==> config.mk <==
export PLATFORM = asap7
export DESIGN_NAME = dm_lsu_flat
export DESIGN_NICKNAME = d
export VERILOG_FILES = /design/src/rtl/lsu_pkg.sv /design/src/rtl/dm_lsu_if.sv /design/src/rtl/lsu_align.sv /design/src/rtl/dm_lsu.sv /design/src/flat_wrapper.sv
export SDC_FILE = /design/constraint.sdc
export NUM_CORES = 1
export LEC_CHECK = 0
export ABC_CLOCK_PERIOD_IN_PS = 375
export BUFFER_PORTS_ARGS = -buffer_cell BUFx2_ASAP7_75t_R
export CAP_MARGIN = 20
export CORE_MARGIN = 0.75
export CORE_UTILIZATION = 35
export CORNER = TC
export CTS_BUF_LIST = BUFx2_ASAP7_75t_R BUFx4_ASAP7_75t_R BUFx8_ASAP7_75t_R
export DETAILED_ROUTE_END_ITERATION = 7
export SETUP_SLACK_MARGIN = 2.0
export SYNTH_ARGS = -nofsm -noshare
export SYNTH_HDL_FRONTEND = slang
export SYNTH_HIERARCHICAL = 1
export SYNTH_MINIMUM_KEEP_SIZE = 0
export SYNTH_SLANG_ARGS = --single-unit
export TNS_END_PERCENT = 30
==> constraint.sdc <==
# times in ps, capacitances in fF
create_clock -name clk -period 375 [get_ports clk]
set_input_delay 56.25 -clock clk [delete_from_list [all_inputs] [get_ports clk]]
set_output_delay 56.25 -clock clk [all_outputs]
set_load 1 [all_outputs]
==> src/rtl/lsu_pkg.sv <==
// Shared types and helpers for the data-memory load/store unit.
// Holds the access-size and FSM-state encodings plus the alignment rule.
package lsu_pkg;

    localparam int LSU_DM_AW = 10;

    typedef enum logic [1:0] {
        BYTE = 2'b00,
        HALF = 2'b01,
        WORD = 2'b10,
        INV  = 2'b11
    } size_t;

    typedef enum logic [2:0] {
        IDLE   = 3'd0,
        LOAD   = 3'd1,
        STORE  = 3'd2,
        RMW_RD = 3'd3,
        RMW_WR = 3'd4,
        RESP   = 3'd5
    } lsu_state_t;

    function automatic logic misaligned(input size_t size, input logic [1:0] addr_lo);
        logic bad;
        case (size)
            BYTE:    bad = 1'b0;
            HALF:    bad = addr_lo[0];
            WORD:    bad = (addr_lo != 2'b00);
            default: bad = 1'b1;
        endcase
        return bad;
    endfunction

endpackage

==> src/rtl/dm_lsu_if.sv <==
// Pipeline-side request/response handshake of the load/store unit.
// The pipeline is the master; the LSU is the slave.
interface dm_lsu_if;
    logic        req_valid;
    logic        req_ready;
    logic        req_we;
    logic [1:0]  req_size;
    logic        req_signed;
    logic [31:0] req_addr;
    logic [31:0] req_wdata;
    logic        rsp_valid;
    logic        rsp_err;
    logic [31:0] rsp_rdata;

    modport master (
        output req_valid, req_we, req_size, req_signed, req_addr, req_wdata,
        input  req_ready, rsp_valid, rsp_err, rsp_rdata
    );

    modport slave (
        input  req_valid, req_we, req_size, req_signed, req_addr, req_wdata,
        output req_ready, rsp_valid, rsp_err, rsp_rdata
    );
endinterface

==> src/rtl/lsu_align.sv <==
// Little-endian lane logic: load extract/extend and sub-word store merge.
// Purely combinational; callers guarantee the access is aligned.
module lsu_align
    import lsu_pkg::*;
(
    input  logic [31:0] dm_out,
    input  logic [1:0]  addr_lo,
    input  size_t       size,
    input  logic        sign_ext,
    input  logic [31:0] old_word,
    input  logic [31:0] wdata,
    output logic [31:0] load_data,
    output logic [31:0] store_data
);

    logic [4:0]  sh_s;
    logic [31:0] lane_s;

    assign sh_s   = {addr_lo, 3'b000};
    assign lane_s = dm_out >> sh_s;

    // Aligned halves have addr_lo[0]=0, so one byte-granular shift serves both sizes.
    always_comb begin
        load_data  = 32'd0;
        store_data = old_word;
        case (size)
            BYTE: begin
                load_data  = {{24{sign_ext & lane_s[7]}}, lane_s[7:0]};
                store_data = (old_word & ~(32'h0000_00FF << sh_s)) | ({24'd0, wdata[7:0]} << sh_s);
            end
            HALF: begin
                load_data  = {{16{sign_ext & lane_s[15]}}, lane_s[15:0]};
                store_data = (old_word & ~(32'h0000_FFFF << sh_s)) | ({16'd0, wdata[15:0]} << sh_s);
            end
            WORD: begin
                load_data  = dm_out;
                store_data = wdata;
            end
            default: begin
                load_data  = 32'd0;
                store_data = old_word;
            end
        endcase
    end

endmodule

==> src/rtl/dm_lsu.sv <==
// Memory-stage load/store unit driving a word-organised data memory.
// Every output register is loaded from the state held during the previous cycle.
module dm_lsu
    import lsu_pkg::*;
#(
    parameter int DATA_W = 32,
    parameter int DM_AW  = LSU_DM_AW
) (
    input  logic              clk,
    input  logic              rst,
    dm_lsu_if.slave           bus,
    output logic              DM_read,
    output logic              DM_write,
    output logic [DM_AW-1:0]  DM_addr,
    output logic [DATA_W-1:0] DM_in,
    input  logic [DATA_W-1:0] DM_out
);

    lsu_state_t        state_r;
    logic              we_r;
    size_t             size_r;
    logic              signed_r;
    logic              err_r;
    logic [DM_AW+1:0]  addr_r;
    logic [DATA_W-1:0] wdata_r;

    logic              dm_read_r;
    logic              dm_write_r;
    logic [DM_AW-1:0]  dm_addr_r;
    logic [DATA_W-1:0] dm_in_r;
    logic              rsp_valid_r;
    logic              rsp_err_r;
    logic [DATA_W-1:0] rsp_rdata_r;

    logic [DATA_W-1:0] load_data_s;
    logic [DATA_W-1:0] store_data_s;
    logic              req_err_s;

    assign req_err_s = misaligned(size_t'(bus.req_size), bus.req_addr[1:0]);

    // Old word comes straight from DM_out: the read enable is still high in RMW_WR.
    lsu_align u_align (
        .dm_out     (DM_out),
        .addr_lo    (addr_r[1:0]),
        .size       (size_r),
        .sign_ext   (signed_r),
        .old_word   (DM_out),
        .wdata      (wdata_r),
        .load_data  (load_data_s),
        .store_data (store_data_s)
    );

    // FSM, captured request and registered outputs.
    always_ff @(posedge clk) begin
        if (rst) begin
            state_r     <= IDLE;
            we_r        <= 1'b0;
            size_r      <= BYTE;
            signed_r    <= 1'b0;
            err_r       <= 1'b0;
            addr_r      <= '0;
            wdata_r     <= '0;
            dm_read_r   <= 1'b0;
            dm_write_r  <= 1'b0;
            dm_addr_r   <= '0;
            dm_in_r     <= '0;
            rsp_valid_r <= 1'b0;
            rsp_err_r   <= 1'b0;
            rsp_rdata_r <= '0;
        end else begin
            dm_read_r   <= 1'b0;
            dm_write_r  <= 1'b0;
            dm_addr_r   <= '0;
            dm_in_r     <= '0;
            rsp_valid_r <= 1'b0;
            rsp_err_r   <= 1'b0;
            rsp_rdata_r <= '0;
            case (state_r)
                IDLE: begin
                    if (bus.req_valid && bus.req_ready) begin
                        we_r     <= bus.req_we;
                        size_r   <= size_t'(bus.req_size);
                        signed_r <= bus.req_signed;
                        err_r    <= req_err_s;
                        addr_r   <= bus.req_addr[DM_AW+1:0];
                        wdata_r  <= bus.req_wdata;
                        if (req_err_s) begin
                            state_r <= RESP;
                        end else if (!bus.req_we) begin
                            state_r <= LOAD;
                        end else if (size_t'(bus.req_size) == WORD) begin
                            state_r <= STORE;
                        end else begin
                            state_r <= RMW_RD;
                        end
                    end else begin
                        state_r <= IDLE;
                    end
                end
                LOAD: begin
                    dm_read_r <= 1'b1;
                    dm_addr_r <= addr_r[DM_AW+1:2];
                    state_r   <= RESP;
                end
                STORE: begin
                    dm_write_r <= 1'b1;
                    dm_addr_r  <= addr_r[DM_AW+1:2];
                    dm_in_r    <= wdata_r;
                    state_r    <= RESP;
                end
                RMW_RD: begin
                    dm_read_r <= 1'b1;
                    dm_addr_r <= addr_r[DM_AW+1:2];
                    state_r   <= RMW_WR;
                end
                RMW_WR: begin
                    dm_write_r <= 1'b1;
                    dm_addr_r  <= addr_r[DM_AW+1:2];
                    dm_in_r    <= store_data_s;
                    state_r    <= RESP;
                end
                RESP: begin
                    rsp_valid_r <= 1'b1;
                    rsp_err_r   <= err_r;
                    rsp_rdata_r <= (err_r || we_r) ? '0 : load_data_s;
                    state_r     <= IDLE;
                end
                default: begin
                    state_r <= IDLE;
                end
            endcase
        end
    end

    // Strobes are masked by rst so an abort also kills a pulse already on the wire.
    assign DM_read       = dm_read_r & ~rst;
    assign DM_write      = dm_write_r & ~rst;
    assign DM_addr       = dm_addr_r;
    assign DM_in         = dm_in_r;
    assign bus.req_ready = (state_r == IDLE) && !rst;
    assign bus.rsp_valid = rsp_valid_r & ~rst;
    assign bus.rsp_err   = rsp_err_r;
    assign bus.rsp_rdata = rsp_rdata_r;

endmodule

==> src/flat_wrapper.sv <==
// flat-port wrapper written by rule: the top's interface ports become plain ports
module dm_lsu_flat import lsu_pkg::*;
#(
    parameter int DATA_W = 32,
    parameter int DM_AW  = LSU_DM_AW
)
  (clk, rst, DM_read, DM_write, DM_addr, DM_in, DM_out, bus_req_valid, bus_req_we, bus_req_size, bus_req_signed, bus_req_addr, bus_req_wdata, bus_req_ready, bus_rsp_valid, bus_rsp_err, bus_rsp_rdata);
  dm_lsu_if bus_i ();
  input  logic clk;
  input  logic rst;
  output logic DM_read;
  output logic DM_write;
  output logic [DM_AW-1:0] DM_addr;
  output logic [DATA_W-1:0] DM_in;
  input  logic [DATA_W-1:0] DM_out;
  input wire logic [$bits(bus_i.req_valid)-1:0] bus_req_valid;
  input wire logic [$bits(bus_i.req_we)-1:0] bus_req_we;
  input wire logic [$bits(bus_i.req_size)-1:0] bus_req_size;
  input wire logic [$bits(bus_i.req_signed)-1:0] bus_req_signed;
  input wire logic [$bits(bus_i.req_addr)-1:0] bus_req_addr;
  input wire logic [$bits(bus_i.req_wdata)-1:0] bus_req_wdata;
  output wire logic [$bits(bus_i.req_ready)-1:0] bus_req_ready;
  output wire logic [$bits(bus_i.rsp_valid)-1:0] bus_rsp_valid;
  output wire logic [$bits(bus_i.rsp_err)-1:0] bus_rsp_err;
  output wire logic [$bits(bus_i.rsp_rdata)-1:0] bus_rsp_rdata;
  assign bus_i.req_valid = bus_req_valid;
  assign bus_i.req_we = bus_req_we;
  assign bus_i.req_size = bus_req_size;
  assign bus_i.req_signed = bus_req_signed;
  assign bus_i.req_addr = bus_req_addr;
  assign bus_i.req_wdata = bus_req_wdata;
  assign bus_req_ready = bus_i.req_ready;
  assign bus_rsp_valid = bus_i.rsp_valid;
  assign bus_rsp_err = bus_i.rsp_err;
  assign bus_rsp_rdata = bus_i.rsp_rdata;
  dm_lsu #(.DATA_W(DATA_W), .DM_AW(DM_AW)) u_core (.clk(clk), .rst(rst), .bus(bus_i), .DM_read(DM_read), .DM_write(DM_write), .DM_addr(DM_addr), .DM_in(DM_in), .DM_out(DM_out));
endmodule
==> run_results.csv, run 1 <==
group,metric,value,unit
floorplan,die_area,346,sq um
clocking,clockRootBuffer,"BUFx4",
min_path,hold_depth,2,
floorplan,die_w,18.6,microns
global_routing,overflow,0,
logic_synthesis,syn_area_per_cell,0.123,sq um
clocking,clockBufferDepth,2,
timing,skew,5.27,ps
pwr,power,1.17,mW
clocking,numCtsBuffers,17,
critical_path,cp.required,448,ps
detailed_routing,m2Wirelength,1040,microns
critical_path,cp.arrival,399,ps
global_routing,grt_pass1_wl,3840,microns
critical_path,rr_startpoint,"u_core/size_r[0]",
global_routing,gr-usage-m3,16.9,%
placement,post-place-ws,62.2,ps
cells_and_area,layout.nets,1069,
pwr,p_int,0.791,mW
pwr,leakage,111,nW
detailed_routing,drc_errors,0,
cells_and_area,drive_above_1_share,41.6,%
timing,fin_crit_sh,86.9,%
global_routing,grt_use_m2,20.9,%
detailed_routing,wl_per_cell,2.30,microns
pwr,clockPowerShare,30.3,%
floorplan,die_h,18.6,microns
status,status,"finished clean",
global_routing,first_global_vias,7255,
clocking,clk_pin_slew,18,ps
timing,worst_slew_pin_slew,128,ps
critical_path,end_kind,"register",
critical_path,reg2reg_slack,49,ps
detailed_routing,vias,7817,
logic_synthesis,synthCells,836,
critical_path,crit_type,"register to register",
clocking,clock_sinks,130,
clocking,cts_max_level,4,
min_path,hp-start,"bus_req_addr[7]",
timing,rsz0062_at_grt,"false",
detailed_routing,via_per_inst,7.07,
clocking,clock_latency,80,ps
timing,max_slew_margin,60.0,%
pwr,p_seq_share,41.5,%
placement,placedCellCount,1070,
pwr,peakVddDrop,2.83,mV
logic_synthesis,synth_seq_cells,130,
cells_and_area,regArea,37.9,sq um
global_routing,m4_usage,3.75,%
min_path,min_to,"u_core/addr_r[7]",
floorplan,start_util,35.3,%
timing,final-hold-violation-count,0,
clocking,cts_tree,"built",
critical_path,crit_path_max_fanout,32,
detailed_routing,drt_wl_total,2550,microns
cells_and_area,multi_input_area,52.9,sq um
detailed_routing,final_antenna_net_count,0,
pwr,cellPowerDensity,9880,nW/um^2
floorplan,row_count,63,
cells_and_area,layout_commonest_cell,"BUFx2",
global_routing,grt_max_degree,75,
timing,max_freq,3070,MHz
clocking,cts_setup_buffers,0,
detailed_routing,dr_wl_m3,1160,microns
timing,setup_viol,0,
cells_and_area,area_growth,15.2,%
logic_synthesis,ys_warn_count,34,
logic_synthesis,synthesis.nets,939,
logic_synthesis,netlist_area,103,sq um
critical_path,start_kind,"register",
timing,period_needed,326,ps
placement,dpl.hpwl,1820,microns
timing,tns,0,ps
pwr,pwr-share-comb,28.2,%
logic_synthesis,ys_seq_area_share,37.0,%
cells_and_area,layout_common_cells,"BUFx2 (165), DFFHQNx1 (130), INVx1 (125)",
global_routing,grt_use_total,8.89,%
placement,dpl-instance-area,113,sq um
timing,fin_ws,49.2,ps
cells_and_area,stdcell_count,1105,
pwr,sw_frac_of_total,32.2,%
clocking,cts_hold_buffers,3,
detailed_routing,wl_m4,273,microns
detailed_routing,first_pass_iters,4,
critical_path,r2r-end,"u_core/DM_in[26]",
timing,maxSlewViolCount,0,
cells_and_area,nFillCells,1594,
floorplan,core-area,290,sq um
clocking,cts_resized,0,
logic_synthesis,synth_cell_types,33,
global_routing,grt_busiest_layer,"M2",
min_path,min_path_type,"primary input to register",
detailed_routing,drt_iter0_drc,322,
pwr,p_switching,0.376,mW
floorplan,io_pins,182,
placement,gp_congestion,0.562,
run,drv_cap,0,
critical_path,worstRegToRegCells,8,
placement,numPortBuffers,161,
cells_and_area,diodes,0,
cells_and_area,fin_area,118,sq um
==> worst max path at each step <==
stage,from,endpoint
final,u_core/size_r[0],u_core/DM_in[26]
after detailed placement,u_core/size_r[0],u_core/DM_in[26]
after floorplan,u_core/addr_r[0],u_core/DM_in[31]
after global placement,u_core/size_r[0],u_core/DM_in[31]
after global routing,u_core/size_r[0],u_core/DM_in[24]
after CTS,u_core/size_r[0],u_core/DM_in[31]
==> critical path, cell delays in order, from the launching register on <==
cell	delay (ps)
DFFHQNx1	56
INVx1	44
INVx1	22
BUFx3	43
AO21x1	36
AO222x2	39
AO21x1	23
AO22x1	26
AND2x2	19
==> layout make-up <==
class	instances	share of cell area, %
Multi-Input combinational cell	510	44.8
Sequential cell	130	32.1
Timing Repair Buffer	179	11.4
Inverter	128	4.79
Tap cell	126	3.11
Clock buffer	18	2.52
Clock inverter	14	1.28
==> logic make-up after synthesis <==
logic type             count (synthesis)  synth area share (%)
AO/OA/AOI/OAI                        248                  28.2
buffers and inverters                196                  11.4
flip-flops                           130                  37.0
AND/OR/NAND/NOR                      262                  23.4
==> layer usage <==
layer  part of all wire (%)  up-vias
M4                       11       94
M6                        0        0
M7                        0        -
M5                      2.8        0
M3                       46      502
M1                        -     3118
M2                       41     4103
==> stage by stage <==
step | hold slack, ps | util, %
floorplan | 55.4 | -
global placement | 56.1 | 39.1
detailed placement | 56.9 | 39.1
CTS | 5.07 | 40.7
global route | 0.852 | 40.7
finish | 6.92 | 40.7
==> synth_stat cells <==
cell	n	area share [%]
AND3x1	37	3.2
AO22x1	60	7.7
AND2x4	10	1.4
DFFHQNx1	130	37
AND2x2	109	9.3
AO221x2	3	0.47
NAND2x2	1	0.14
BUFx2	48	3.4
AND3x4	1	0.20
INVx1	125	5.3
OAI21x1	2	0.23
BUFx6f	5	0.71
NAND2x1	57	4.9
INVx2	2	0.11
AND5x2	1	0.28
OA21x2	6	0.60
AO222x2	7	1.2
NOR2x1	20	1.7
AO32x1	16	1.8
OR3x1	18	1.5
AO211x2	1	0.23
BUFx12f	2	0.51
AOI21x1	3	0.34
OA211x2	52	5.9
AO221x1	21	3.0
AND4x1	5	0.50
BUFx4f	6	0.68
OR4x1	1	0.10
OR2x2	2	0.17
INVx3	1	0.071
BUFx3	7	0.60
AOI211x1	2	0.34
AO21x1	75	6.4
==> power groups by stage <==
stage               clock network [mW]  registers [mW]  logic [mW]
CTS                              0.358           0.485       0.328
global placement                     0           0.500       0.325
floorplan                            0           0.496       0.279
global route                     0.373           0.486       0.345
finish                           0.354           0.485       0.329
detailed placement                   0           0.500       0.326
==> registers in the layout (all words and copies together) (netlist names) <==
register / cells
u_core/err_r: 1
u_core/addr_r: 12
u_core/DM_in: 32
u_core/bus.rsp_rdata: 32
u_core/DM_addr: 10
u_core/we_r: 1
u_core/bus.rsp_err: 1
u_core/wdata_r: 32
u_core/dm_read_r: 1
u_core/rsp_valid_r: 1
u_core/size_r: 2
u_core/state_r: 3
u_core/signed_r: 1
u_core/dm_write_r: 1
No activity file was read; power rests on OpenSTA's default activity.
==> run 2: changes to the inputs <==
Settings changed: PLACE_DENSITY from default to 0.69.
==> run 2 against run 1 <==
Sequential share of layout area about the same. Clock power shrank 3%. Final area fell by 0.12%. Critical path depth shrank 1. Die area is the same. Worst hold slack better by 0.17 ps. Via count increased by 0.77%. Fmax is 1.7% higher. Flip-flop and latch count stayed put. Sequential power about the same. Wire length shrank 2.0%. Critical path type unchanged. Largest cell class unchanged. Largest power group unchanged.
==> run_results.csv, run 2 (same netlist as run 1, synthesis figures left out) <==
group,metric,value,unit
status,status,"finished clean",
floorplan,die_h,18.6,microns
placement,dpl.hpwl,1820,microns
critical_path,cp_num_buf_inv,2,
timing,rsz0062_at_grt,"false",
pwr,peakVddDrop,3.12,mV
global_routing,grt_max_degree,66,
critical_path,cp_top_family,"compound AO/OA/AOI/OAI gates",
timing,skew,4.81,ps
floorplan,io_pins,182,
cells_and_area,area_growth,15.1,%
pwr,leakage,111,nW
timing,setup_viol,0,
cells_and_area,layout_commonest_cell,"BUFx2",
detailed_routing,drt_wl_total,2500,microns
floorplan,die_area,346,sq um
critical_path,start_kind,"register",
timing,period_needed,320,ps
critical_path,crit_type,"register to register",
critical_path,crit_path_max_fanout,27,
pwr,power,1.16,mW
critical_path,cp_cell_sequence,"INVx1 > INVx3 > AND2x2 > AO32x1 > AO221x1 > AO22x1 > AND2x2",
detailed_routing,final_antenna_net_count,0,
detailed_routing,vias,7877,
global_routing,grt_use_total,8.63,%
cells_and_area,layout.nets,1070,
timing,final-hold-violation-count,0,
timing,fin_crit_sh,85.5,%
placement,numPortBuffers,161,
clocking,cts_resized,0,
clocking,numCtsBuffers,17,
cells_and_area,fin_area,118,sq um
critical_path,cp.required,448,ps
min_path,min_path_type,"primary input to register",
clocking,cts_setup_buffers,0,
floorplan,core-area,290,sq um
placement,dpl-instance-area,114,sq um
global_routing,overflow,0,
clocking,clock_latency,79,ps
global_routing,grt_pass1_wl,3730,microns
cells_and_area,regArea,37.9,sq um
detailed_routing,first_pass_iters,4,
critical_path,cp_slowest_cell,"DFFHQNx1",
cells_and_area,fin_util,40.6,%
detailed_routing,drc_errors,0,
critical_path,end_kind,"register",
cells_and_area,diodes,0,
placement,post-place-ws,60.7,ps
clocking,clk_pin_slew,17,ps
detailed_routing,drt_iter0_drc,316,
pwr,cellPowerDensity,9800,nW/um^2
timing,worst_slew_pin_slew,205,ps
critical_path,crit_path_frequent_cell,"AND2x2",
clocking,clock_sinks,130,
critical_path,cp.arrival,393,ps
timing,tns,0,ps
timing,fin_ws,54.5,ps
floorplan,start_util,35.3,%
run,drv_cap,0,
cells_and_area,drive_above_1_share,41.6,%
placement,gp_congestion,0.584,
timing,max_freq,3120,MHz
timing,whs,7.08,ps
floorplan,row_count,63,
critical_path,max_stage_delay,56,ps
detailed_routing,wl_per_cell,2.26,microns
clocking,cts_max_level,4,
global_routing,first_global_vias,7104,
timing,maxSlewViolCount,0,
detailed_routing,via_per_inst,7.13,
placement,placedCellCount,1071,
timing,max_slew_margin,36.1,%
cells_and_area,layout_common_cells,"BUFx2 (164), DFFHQNx1 (130), INVx1 (125)",
floorplan,die_w,18.6,microns
cells_and_area,multi_input_area,52.9,sq um
clocking,clockRootBuffer,"BUFx4",
cells_and_area,stdcell_count,1105,
clocking,clockBufferDepth,2,
cells_and_area,nFillCells,1510,
clocking,cts_tree,"built",
## run 2: layout make-up
class                           instances  area share [%]
Clock inverter                         13           0.902
Inverter                              128            4.80
Sequential cell                       130            32.1
Multi-Input combinational cell        510            44.8
Clock buffer                           18            2.61
Timing Repair Buffer                  180            11.6
Tap cell                              126            3.11
## run 2: what timing repair did
action | 4_1_cts | 5_1_grt
hold endpoints to repair | 2 | 0
endpoints found under the setup margin | 0 | 0
hold buffers | 3 | 0
## run 2: metal layers
metal / vias up / part of all wire (%) / wire, microns / track usage, %
M4: 117 / 13 / 314 / 3.96
M5: 0 / 5.3 / 133 / 3.11
M3: 605 / 43 / 1080 / 15.5
M2: 4036 / 39 / 972 / 20.0
M1: 3119 / - / - / -
M7: - / 0 / 0 / 0
M6: 0 / 0 / 0 / 0
## run 2: final timing paths
kind                startpoint                  to  slack (ps)  cells past startpoint
max           u_core/addr_r[0]    u_core/DM_in[17]          55                      7
max reg2reg   u_core/addr_r[0]    u_core/DM_in[17]          55                      7
min          bus_req_wdata[22]  u_core/wdata_r[22]           7                      2
min reg2reg   u_core/addr_r[5]   u_core/DM_addr[3]          55                      1
## run 2: power breakdown
| part | switching (mW) | leakage (nW) | total, mW | internal, mW |
|---|---|---|---|---|
| combinational | 0.170 | 77.3 | 0.328 | 0.157 |
| clock | 0.171 | 5.38 | 0.343 | 0.172 |
| sequential | 0.0209 | 28.7 | 0.486 | 0.465 |
| total | 0.362 | 111 | 1.16 | 0.794 |
==> run 3: changes to the inputs <==
Settings changed: CORE_ASPECT_RATIO from default to 1.5.
==> run 3 against run 2 <==
Sequential power hardly changed. Total power is 0.28% lower. Critical endpoint is now u_core/DM_in[16]. Critical path type unchanged. Count of clock-buffer cells in the layout is 3 higher. Highest routed layer unchanged.
==> run_results.csv, run 3 (same netlist as run 1, synthesis figures left out) <==
group,metric,value,unit
status,status,"finished clean",
timing,final-hold-violation-count,0,
clocking,clk_pin_slew,17,ps
critical_path,start_kind,"register",
detailed_routing,drt_wl_total,2520,microns
min_path,hold_depth,2,
timing,max_slew_margin,56.8,%
detailed_routing,drt_iter0_drc,292,
clocking,cts_resized,0,
critical_path,cp_slowest_cell,"DFFHQNx1",
detailed_routing,vias,7799,
clocking,cts_hold_buffers,3,
run,drv_cap,0,
critical_path,cp.required,450,ps
clocking,clock_latency,80,ps
detailed_routing,final_antenna_net_count,0,
timing,tns,0,ps
detailed_routing,first_pass_iters,4,
timing,worst_slew_pin_slew,138,ps
global_routing,grt_pass1_wl,3800,microns
critical_path,worst-path-stages,7,
clocking,clock_sinks,130,
min_path,min_path_type,"primary input to register",
cells_and_area,nFillCells,1529,
critical_path,worstRegToRegCells,7,
cells_and_area,stdcell_count,1134,
clocking,cts_setup_buffers,0,
global_routing,first_global_vias,7261,
cells_and_area,drive_above_1_share,41.6,%
floorplan,row_count,77,
critical_path,cp_cell_sequence,"INVx1 > INVx3 > AND2x2 > AO32x1 > AO221x1 > AO22x1 > AND2x2",
floorplan,core-area,290,sq um
detailed_routing,via_per_inst,6.88,
detailed_routing,dr_wl_m3,1300,microns
cells_and_area,area_growth,15.8,%
timing,period_needed,339,ps
floorplan,start_util,35.4,%
detailed_routing,wl_per_cell,2.22,microns
placement,gp_congestion,0.548,
detailed_routing,drc_errors,0,
placement,dpl.hpwl,1890,microns
floorplan,io_pins,182,
global_routing,grt_use_total,8.78,%
cells_and_area,diodes,0,
critical_path,crit_type,"register to register",
detailed_routing,m2Wirelength,867,microns
timing,skew,4.48,ps
timing,maxSlewViolCount,0,
detailed_routing,wl_m4,233,microns
clocking,clockRootBuffer,"BUFx4",
critical_path,crit_path_max_fanout,27,
timing,setup_viol,0,
critical_path,crit_path_frequent_cell,"AND2x2",
placement,numPortBuffers,161,
critical_path,cp_num_buf_inv,2,
critical_path,end_kind,"register",
cells_and_area,layout_common_cells,"BUFx2 (167), DFFHQNx1 (130), INVx1 (125)",
cells_and_area,layout_commonest_cell,"BUFx2",
pwr,cellPowerDensity,9710,nW/um^2
clocking,cts_max_level,4,
clocking,clockBufferDepth,2,
clocking,cts_tree,"built",
pwr,peakVddDrop,2.59,mV
critical_path,cp.arrival,414,ps
clocking,numCtsBuffers,17,
floorplan,die_h,22.5,microns
placement,placedCellCount,1099,
global_routing,grt_max_degree,72,
floorplan,die_w,15.5,microns
timing,fin_crit_sh,90.5,%
critical_path,max_stage_delay,57,ps
critical_path,cp_top_family,"buffers and inverters",
cells_and_area,layout.nets,1071,
timing,max_freq,2950,MHz
pwr,leakage,111,nW
floorplan,die_area,348,sq um
global_routing,overflow,0,
timing,rsz0062_at_grt,"false",
run 3: changes by cell type in the layout (fill, tap and decap cells not counted), sizes merged:
cell,before,now
INV,141,138
BUF,198,202
run 3: through the flow:
| step | cell area, sq um | hold WS (ps) | setup slack, ps | power (mW) | util, % |
|---|---|---|---|---|---|
| after floorplan | 103 | 55.4 | 97.5 | 0.775 | - |
| after global placement | 114 | 56.4 | 48.1 | 0.825 | 39.5 |
| after detailed placement | 114 | 57.2 | 46.0 | 0.826 | 39.5 |
| after CTS | 119 | 2.64 | 43.1 | 1.16 | 41.0 |
| after global routing | 119 | 0.00461 | 25.8 | 1.19 | 41.0 |
| final | 119 | 6.94 | 35.7 | 1.15 | 41.0 |
run 3: report_power, final:
part	leakage, nW	internal, mW	switching, mW
combinational	77.1	0.157	0.173
clock	5.32	0.181	0.156
sequential	28.7	0.465	0.0211
run 3: final timing paths:
| check | from | endpoint | slack, ps |
|---|---|---|---|
| max | u_core/addr_r[0] | u_core/DM_in[16] | 36 |
| min | bus_req_wdata[2] | u_core/wdata_r[2] | 7 |
| max reg2reg | u_core/addr_r[0] | u_core/DM_in[16] | 36 |
| min reg2reg | u_core/addr_r[5] | u_core/DM_addr[3] | 57 |
run 3: layer usage:
metal  global-route usage [%]  part of all wire (%)  vias to the layer above
M6                          0                     0                        0
M3                       19.0                    52                      499
M7                          0                     0                        -
M5                       3.30                   4.4                        0
M2                       16.9                    34                     4081
M1                          -                     -                     3121
M4                       3.56                   9.3                       98
run 3: cell type report:
cell class,instances,area [sq um],share of cell area [%]
timing repair buffer,181,13.7,11.5
tap,154,4.49,3.78
sequential,130,37.9,31.9
clock inverter,10,0.729,0.614
multi-input combinational,510,52.9,44.5
inverter,128,5.66,4.76
clock buffer,21,3.40,2.86
run 3: worst reg2reg max path, stage delays in order (launching register included):
cell and delay [ps]:
DFFHQNx1 57, INVx1 49, INVx3 51, AND2x2 57, AO32x1 38, AO221x1 29
AO22x1 30, AND2x2 22
